`src/rtl/sl_rx_arbiter_pkg.sv`:
```
// Shared definitions for the serial-line receive arbiter: status/config bit positions and FSM states.
// Latency: n/a (types, constants and pure helper functions only).
// Backpressure: n/a.
package sl_rx_arbiter_pkg;

    // status_w bit indices as produced by the receiver channels
    localparam int STS_LEN_ERR  = 0;
    localparam int STS_WORD_RDY = 3;
    localparam int STS_PAR_ERR  = 4;
    localparam int STS_LVL_ERR  = 5;

    // config word field positions: {9'b0, len[5:0], pce}
    localparam int CFG_PCE     = 0;
    localparam int CFG_LEN_LSB = 1;
    localparam int CFG_LEN_MSB = 6;

    // legal word length window (even values only)
    localparam int MIN_LEN = 8;
    localparam int MAX_LEN = 32;

    typedef enum logic [2:0] {
        ST_IDLE,
        ST_CFG,
        ST_CAPTURE,
        ST_PICK,
        ST_OFFER
    } state_t;

    // a word length is usable when it is even and inside the window
    function automatic logic lenValid(input logic [5:0] len);
        return (len[0] == 1'b0) && (len >= 6'(MIN_LEN)) && (len <= 6'(MAX_LEN));
    endfunction

    function automatic logic [15:0] packConfig(input logic [5:0] len, input logic pce);
        logic [15:0] w;
        w = '0;
        w[CFG_LEN_MSB:CFG_LEN_LSB] = len;
        w[CFG_PCE] = pce;
        return w;
    endfunction

endpackage

```
`src/rtl/sl_rx_arbiter_if.sv`:
```
// Host-side bundle of the receive arbiter: config request/ack and the captured-word valid/ready port.
// Latency: n/a (wiring only).
// Backpressure: out_ready throttles out_valid; cfg_req is held by the host until cfg_ack.
interface sl_rx_arbiter_if #(
    parameter int NUM_CH = 4,
    parameter int CH_W   = $clog2(NUM_CH)
) ();
    logic            cfg_req;
    logic            cfg_bcast;
    logic [CH_W-1:0] cfg_ch;
    logic [5:0]      cfg_len;
    logic            cfg_pce;
    logic            cfg_ack;
    logic            cfg_err;

    logic            out_valid;
    logic            out_ready;
    logic [31:0]     out_data;
    logic [15:0]     out_status;
    logic [CH_W-1:0] out_ch;
    logic            out_overrun;

    // host side
    modport master (
        output cfg_req, cfg_bcast, cfg_ch, cfg_len, cfg_pce, out_ready,
        input  cfg_ack, cfg_err, out_valid, out_data, out_status, out_ch, out_overrun
    );

    // arbiter side
    modport slave (
        input  cfg_req, cfg_bcast, cfg_ch, cfg_len, cfg_pce, out_ready,
        output cfg_ack, cfg_err, out_valid, out_data, out_status, out_ch, out_overrun
    );
endinterface

```
`src/rtl/sl_rr_arbiter.sv`:
```
// Round-robin pick: first set bit of pending scanning upward from lastGrant+1 with wrap-around.
// Latency: combinational.
// Backpressure: none; the caller decides when to consume the grant.
module sl_rr_arbiter #(
    parameter int NUM_CH = 4,
    parameter int CH_W   = $clog2(NUM_CH)
) (
    input  logic [NUM_CH-1:0] pending,
    input  logic [CH_W-1:0]   lastGrant,
    output logic [CH_W-1:0]   grant,
    output logic              anyPending
);

    logic              found;
    logic [CH_W-1:0]   idx;

    // scan NUM_CH slots after lastGrant; the last slot is lastGrant itself
    always_comb begin
        grant      = '0;
        found      = 1'b0;
        idx        = '0;
        anyPending = |pending;
        for (int k = 1; k <= NUM_CH; k++) begin
            idx = CH_W'((int'(lastGrant) + k) % NUM_CH);
            if (!found && pending[idx]) begin
                grant = idx;
                found = 1'b1;
            end
        end
    end

endmodule

```
`src/rtl/sl_rx_arbiter.sv`:
```
// Shares one host word port between NUM_CH receivers and sequences per-channel/broadcast config writes.
// Latency: changed pulse at n -> word_picked/out_valid at n+3; 4 cycles minimum per word.
// Backpressure: out_valid holds with stable data until out_ready; new events only set pending/overrun.
module sl_rx_arbiter
    import sl_rx_arbiter_pkg::*;
#(
    parameter int NUM_CH = 4,
    parameter int CH_W   = $clog2(NUM_CH)
) (
    input  logic                 clk,
    input  logic                 rst,
    input  logic [NUM_CH-1:0]    ch_changed_i,
    input  logic [16*NUM_CH-1:0] ch_status_i,
    input  logic [32*NUM_CH-1:0] ch_data_i,
    output logic [NUM_CH-1:0]    ch_word_picked_o,
    output logic [NUM_CH-1:0]    ch_wr_enable_o,
    output logic [15:0]          ch_wr_config_o,
    sl_rx_arbiter_if.slave       host
);

    state_t            state, nextState;
    logic [NUM_CH-1:0] pending, overrun;
    logic [NUM_CH-1:0] evSet, capClr;
    logic [CH_W-1:0]   lastGrant, grantReg, arbGrant;
    logic              arbAny;
    logic              cfgOk;

    logic              outValid;
    logic [31:0]       outData;
    logic [15:0]       outStatus;
    logic [CH_W-1:0]   outCh;
    logic              outOverrun;

    sl_rr_arbiter #(.NUM_CH(NUM_CH), .CH_W(CH_W)) u_rr (
        .pending    (pending),
        .lastGrant  (lastGrant),
        .grant      (arbGrant),
        .anyPending (arbAny)
    );

    // a zero status marks the receiver's own post-pick clear, not a new word
    always_comb begin
        evSet  = '0;
        capClr = '0;
        for (int i = 0; i < NUM_CH; i++) begin
            evSet[i]  = ch_changed_i[i] && (ch_status_i[16*i +: 16] != 16'h0);
            capClr[i] = (state == ST_CAPTURE) && (grantReg == CH_W'(i));
        end
    end

    // event latch: a new event beats a same-cycle capture clear; overrun only for an unserviced repeat
    always_ff @(posedge clk or posedge rst) begin
        if (rst) begin
            pending <= '0;
            overrun <= '0;
        end else begin
            pending <= evSet | (pending & ~capClr);
            overrun <= ~capClr & (overrun | (evSet & pending));
        end
    end

    // FSM state register
    always_ff @(posedge clk or posedge rst) begin
        if (rst) begin
            state <= ST_IDLE;
        end else begin
            state <= nextState;
        end
    end

    // grant bookkeeping, word capture and the output valid flag
    always_ff @(posedge clk or posedge rst) begin
        if (rst) begin
            grantReg   <= '0;
            lastGrant  <= CH_W'(NUM_CH - 1);
            outValid   <= 1'b0;
            outData    <= '0;
            outStatus  <= '0;
            outCh      <= '0;
            outOverrun <= 1'b0;
        end else begin
            if (state == ST_IDLE && !host.cfg_req && arbAny) begin
                grantReg <= arbGrant;
            end
            if (state == ST_CAPTURE) begin
                outData    <= ch_data_i[32*grantReg +: 32];
                outStatus  <= ch_status_i[16*grantReg +: 16];
                outCh      <= grantReg;
                outOverrun <= overrun[grantReg];
                lastGrant  <= grantReg;
                // raised here so it is visible in the PICK cycle together with word_picked
                outValid   <= 1'b1;
            end else if (outValid && host.out_ready) begin
                outValid <= 1'b0;
            end
        end
    end

    // broadcast skips the channel-range check but never the length check
    assign cfgOk = lenValid(host.cfg_len) &&
                   (host.cfg_bcast || ({1'b0, host.cfg_ch} < (CH_W+1)'(NUM_CH)));

    // next state plus the one-cycle strobes; config beats grants in IDLE
    always_comb begin
        nextState        = state;
        ch_word_picked_o = '0;
        ch_wr_enable_o   = '0;
        ch_wr_config_o   = '0;
        host.cfg_ack     = 1'b0;
        host.cfg_err     = 1'b0;
        case (state)
            ST_IDLE: begin
                if (host.cfg_req) begin
                    nextState = ST_CFG;
                end else if (arbAny) begin
                    nextState = ST_CAPTURE;
                end
            end
            ST_CFG: begin
                host.cfg_ack = 1'b1;
                if (cfgOk) begin
                    ch_wr_config_o = packConfig(host.cfg_len, host.cfg_pce);
                    ch_wr_enable_o = host.cfg_bcast ? {NUM_CH{1'b1}} : (NUM_CH'(1) << host.cfg_ch);
                end else begin
                    host.cfg_err = 1'b1;
                end
                nextState = ST_IDLE;
            end
            ST_CAPTURE: begin
                nextState = ST_PICK;
            end
            ST_PICK: begin
                ch_word_picked_o = NUM_CH'(1) << grantReg;
                nextState = ST_OFFER;
            end
            ST_OFFER: begin
                // valid already low means the handshake happened during PICK
                if (!outValid || host.out_ready) begin
                    nextState = ST_IDLE;
                end
            end
            default: nextState = ST_IDLE;
        endcase
    end

    assign host.out_valid   = outValid;
    assign host.out_data    = outData;
    assign host.out_status  = outStatus;
    assign host.out_ch      = outCh;
    assign host.out_overrun = outOverrun;

endmodule

```
`src/flat_wrapper.sv`:
```
// flat-port wrapper written by rule: the top's interface ports become plain ports
module sl_rx_arbiter_flat import sl_rx_arbiter_pkg::*;
#(
    parameter int NUM_CH = 4,
    parameter int CH_W   = $clog2(NUM_CH)
)
  (clk, rst, ch_changed_i, ch_status_i, ch_data_i, ch_word_picked_o, ch_wr_enable_o, ch_wr_config_o, host_cfg_req, host_cfg_bcast, host_cfg_ch, host_cfg_len, host_cfg_pce, host_out_ready, host_cfg_ack, host_cfg_err, host_out_valid, host_out_data, host_out_status, host_out_ch, host_out_overrun);
  sl_rx_arbiter_if #(.NUM_CH(NUM_CH), .CH_W(CH_W)) host_i ();
  input  logic clk;
  input  logic rst;
  input  logic [NUM_CH-1:0] ch_changed_i;
  input  logic [16*NUM_CH-1:0] ch_status_i;
  input  logic [32*NUM_CH-1:0] ch_data_i;
  output logic [NUM_CH-1:0] ch_word_picked_o;
  output logic [NUM_CH-1:0] ch_wr_enable_o;
  output logic [15:0] ch_wr_config_o;
  input wire logic [$bits(host_i.cfg_req)-1:0] host_cfg_req;
  input wire logic [$bits(host_i.cfg_bcast)-1:0] host_cfg_bcast;
  input wire logic [$bits(host_i.cfg_ch)-1:0] host_cfg_ch;
  input wire logic [$bits(host_i.cfg_len)-1:0] host_cfg_len;
  input wire logic [$bits(host_i.cfg_pce)-1:0] host_cfg_pce;
  input wire logic [$bits(host_i.out_ready)-1:0] host_out_ready;
  output wire logic [$bits(host_i.cfg_ack)-1:0] host_cfg_ack;
  output wire logic [$bits(host_i.cfg_err)-1:0] host_cfg_err;
  output wire logic [$bits(host_i.out_valid)-1:0] host_out_valid;
  output wire logic [$bits(host_i.out_data)-1:0] host_out_data;
  output wire logic [$bits(host_i.out_status)-1:0] host_out_status;
  output wire logic [$bits(host_i.out_ch)-1:0] host_out_ch;
  output wire logic [$bits(host_i.out_overrun)-1:0] host_out_overrun;
  assign host_i.cfg_req = host_cfg_req;
  assign host_i.cfg_bcast = host_cfg_bcast;
  assign host_i.cfg_ch = host_cfg_ch;
  assign host_i.cfg_len = host_cfg_len;
  assign host_i.cfg_pce = host_cfg_pce;
  assign host_i.out_ready = host_out_ready;
  assign host_cfg_ack = host_i.cfg_ack;
  assign host_cfg_err = host_i.cfg_err;
  assign host_out_valid = host_i.out_valid;
  assign host_out_data = host_i.out_data;
  assign host_out_status = host_i.out_status;
  assign host_out_ch = host_i.out_ch;
  assign host_out_overrun = host_i.out_overrun;
  sl_rx_arbiter #(.NUM_CH(NUM_CH), .CH_W(CH_W)) u_core (.clk(clk), .rst(rst), .ch_changed_i(ch_changed_i), .ch_status_i(ch_status_i), .ch_data_i(ch_data_i), .ch_word_picked_o(ch_word_picked_o), .ch_wr_enable_o(ch_wr_enable_o), .ch_wr_config_o(ch_wr_config_o), .host(host_i));
endmodule
```
`config.mk`:
```
export PLATFORM = ihp-sg13g2
export DESIGN_NAME = sl_rx_arbiter_flat
export DESIGN_NICKNAME = d
export VERILOG_FILES = /design/src/rtl/sl_rx_arbiter_pkg.sv /design/src/rtl/sl_rx_arbiter_if.sv /design/src/rtl/sl_rr_arbiter.sv /design/src/rtl/sl_rx_arbiter.sv /design/src/flat_wrapper.sv
export SDC_FILE = /design/constraint.sdc
export NUM_CORES = 1
export LEC_CHECK = 0
export ABC_AREA = 1
export BUFFER_PORTS_ARGS = -buffer_cell sg13g2_buf_2
export CAP_MARGIN = 0
export CORE_AREA = 30 30 194 197
export CTS_CLUSTER_SIZE = 4
export DETAILED_ROUTE_END_ITERATION = 8
export DIE_AREA = 0 0 224 227
export GPL_TIMING_DRIVEN = 0
export MAX_ROUTING_LAYER = Metal4
export PLACE_DENSITY_LB_ADDON = 0.3
export REMOVE_ABC_BUFFERS = 1
export SLEW_MARGIN = 15
export SYNTH_ARGS = -nofsm -noshare
export SYNTH_HDL_FRONTEND = slang
export SYNTH_SLANG_ARGS = --single-unit
```
`constraint.sdc`:
```
create_clock -name clk -period 4.04 [get_ports clk]
set_clock_uncertainty 0.05 [all_clocks]
set_input_delay 0.202 -clock clk [delete_from_list [all_inputs] [get_ports clk]]
set_output_delay 0.202 -clock clk [all_outputs]
set_load 0.005 [all_outputs]
```
==> flow_metrics.py <==
metrics = {
    "run_status": {
        "status": "finished, violations left",
        "violations": "max-fanout violations",
    },
    "power": {
        "seq_power_share": 0.388,
        "p_sw_frac": 0.297,
        "p_switching_mw": 1.10,
        "p_comb_frac": 0.382,
        "p_int_mw": 2.61,
        "power_mw": 3.71,
        "p_clk_frac": 0.230,
        "ir_drop_mv": 4.42,
        "p_leak_nw": 1060,
        "powerDensity_nw_per_um2": 328,
    },
    "worst_setup_path": {
        "crit_arrival_ns": 1.96,
        "critPathCaptureType": "flip-flop",
        "path_delay_family": "buffers and inverters",
        "cp_data_required_time_ns": 4.16,
        "crit_path_start_kind": "flip-flop",
        "worstPathMaxFanout": 8,
        "crit_slowest_cell": "nor3_1",
        "crit_type": "reg2reg",
        "path_cells": "inv_1 -> nor3_1 -> buf_1 -> buf_1 -> inv_2 -> buf_1 -> buf_1 -> nor2_1 -> nor2_1 -> nand3_1 -> o21ai_1",
        "path_buf_inv": 6,
        "critPathMostFrequentCell": "buf_1",
        "slowest_delay_ns": 0.23,
    },
    "floorplan": {
        "core_area_um2": 27200,
        "taps": 0,
        "dieArea_um2": 50800,
        "die_h_um": 227,
        "initial_core_util": 0.292,
        "die_width_um": 224,
        "ioPinCount": 288,
        "placementRows": 44,
    },
    "placed_design": {
        "port_buffers": 277,
        "gp_congestion": 0.781,
        "place_inst": 864,
        "hpwl_um": 26300,
        "pre_cts_ws_ns": 2.18,
    },
    "route": {
        "viasPerCell": 5.44,
        "drc": 0,
        "wirelength_um": 30300,
        "ant_nets": 0,
        "drt-initial-drc-count": 218,
        "vias": 4867,
        "routedWlPerCell_um": 33.9,
        "drtPass1Iterations": 4,
    },
    "global_routing": {
        "grt_pass1_wl_um": 42400,
        "grt_pass1_vias": 5291,
        "grt_overflow": 0,
        "grt_max_degree": 17,
        "gr-usage-all-layers": 0.108,
        "antenna_found_initial": 0,
    },
    "synthesis": {
        "syn_area_um2": 7950,
        "synth_top_area_cell": "dfrbpq_1",
        "yosysSeqAreaShare": 0.413,
        "syn_inst": 563,
        "synth.top_cell.area_share": 0.413,
        "yosys_register_bits": 67,
        "syn_avg_cell_area_um2": 14.1,
        "ys_top_cells_by_area": "dfrbpq_1 41%, nand2_1 19%, mux2_1 11%, nand4_1 5.8%, nor2_1 3.0%",
        "yosysWarnings": 1,
        "yosysUniqueCellTypes": 30,
    },
    "finish": {
        "drive_gt1_frac": 0.342,
        "area_growth_pct": 42.2,
        "fillers": 1755,
        "multi_input_area_um2": 4040,
        "nNetsFinal": 1093,
        "stdcell_count": 894,
        "diodes": 0,
        "register_area_um2": 3280,
    },
    "clock_tree": {
        "cts_tree": "built",
        "cts_hold_buf": 0,
        "cts_root_buf": "buf_8",
        "clockBufferDepth": 2,
        "cts_made_buffers": 17,
        "clock_latency_ns": 0.30,
        "clk_pin_slew_ns": 0.03,
        "postCtsSetupBuffers": 0,
        "ctsHtreeMaxLevel": 4,
        "post_cts_resized": 0,
        "cts_sinks": 67,
    },
    "sta": {
        "setup_tns_ns": 0,
        "timing.fmax_mhz": 546,
        "finalHoldViolCount": 0,
        "whs_ns": 0.0389,
        "post-route-period-util": 0.454,
        "worst_pin_slew_ns": 0.307,
        "rsz0062_at_grt": "no",
        "slew_viol_final": 0,
        "layout_min_cycle_time_ns": 1.83,
        "slew_headroom": 0.878,
        "setup_viol": 0,
        "setup_ws_ns": 2.21,
        "drv_fanout": 1,
    },
    "hold_path": {
        "hold_path_class": "in2reg",
    },
    "run": {
        "maxCapViolations": 0,
    },
}
worst reg2reg max path, delay by kind of cell, from the launching register on:
kind / cells / stage delay [ns]
buffers and inverters: 6 / 0.88
AND/OR/NAND/NOR: 4 / 0.49
flip-flops: 1 / 0.22
AO/OA/AOI/OAI: 1 / 0.06
registers in the layout, indices dropped and copies added (netlist names):
signal and count:
u_core.host.out_status 16, u_core.overrun 4, u_core.host.out_valid 1, u_core.host.out_data 32
u_core.host.out_ch 2, u_core.lastGrant 2, u_core.pending 4, u_core.state 3
u_core.grantReg 2, u_core.host.out_overrun 1
layout by cell type, fill, tap and decap left out, types with 2 or more instances in the layout:
cell type / count
nor2_2: 5
a21oi_1: 7
nor3_1: 5
nand2b_1: 3
nand2_1: 205
nor4_1: 14
inv_2: 2
buf_1: 57
tielo: 10
nand2_2: 3
and2_1: 2
a22oi_1: 11
nor2b_1: 8
nand4_1: 42
o21ai_1: 11
a21o_1: 3
inv_1: 38
dfrbpq_1: 67
nand3_1: 20
mux2_1: 49
buf_16: 16
nor2_1: 33
buf_2: 277
per-layer routing:
layer   GRT usage  up-vias  wire length [um]
Metal2      0.176     2215             14500
Metal4    0.00411        0               675
Metal3      0.137       80             15100
Metal1          -     2572                 -
Metal5          -        -                 0
stage by stage:
step / util / instance area [um2]
6_report: 0.415 / 11300
5_1_grt: 0.415 / 11300
4_1_cts: 0.415 / 11300
3_5_place_dp: 0.385 / 10500
3_3_place_gp: 0.370 / 10100
2_1_floorplan: - / 7560
cell usage after synthesis:
library cell,count
and3_1,1
buf_1,20
buf_16,1
buf_8,4
nor4_2,1
o21ai_1,11
nand2_1,205
nor2_1,33
inv_2,2
nor4_1,14
inv_1,25
nor3_1,5
tielo,1
nor2b_1,8
xnor2_1,1
dfrbpq_1,67
inv_4,1
nor2_2,5
nand3_1,20
xor2_1,1
mux2_1,49
a21o_1,3
nand2_2,3
nand4_1,42
and2_1,2
buf_4,3
buf_2,14
a21oi_1,7
nand2b_1,3
a22oi_1,11
power by group through the flow:
| stage | registers [mW] | logic [mW] | clock network [mW] |
|---|---|---|---|
| 2_1_floorplan | 1.44 | 0.913 | 0 |
| 3_3_place_gp | 1.45 | 1.57 | 0 |
| 3_5_place_dp | 1.44 | 1.45 | 0 |
| 4_1_cts | 1.44 | 1.44 | 0.872 |
| 5_1_grt | 1.47 | 1.59 | 0.898 |
| 6_report | 1.44 | 1.42 | 0.854 |
final timing paths:
kind                            slack [ns]  cells past startpoint         startpoint                       to
worst max register to register        2.21                     11    u_core.state[1]        u_core.overrun[3]
min in group asynchronous             0.40                      4                rst  u_core.host.out_data[5]
worst min-delay path                  0.04                      3    ch_changed_i[0]        u_core.pending[0]
max in group asynchronous             2.95                      6                rst  u_core.host.out_data[0]
worst min register to register        0.25                      2  u_core.overrun[0]        u_core.overrun[0]
worst max-delay path                  2.21                     11    u_core.state[1]        u_core.overrun[3]
layout make-up:
cell class | count | share of cell area
repair buffers | 334 | 0.259
inverters | 28 | 0.0143
tie cells | 10 | 0.00642
clock buffers | 17 | 0.0663
clock inverters | 13 | 0.00626
multi-input cells | 425 | 0.358
flip-flops and latches | 67 | 0.290
cells by family after synthesis:
logic type	share of synthesized area
buf+inv	0.0776
simple gates	0.353
compound gates	0.0404
flops	0.413
xor+xnor	0.00365
mux	0.112
other cells	0.000913
Power figures use the tool's default switching activity.
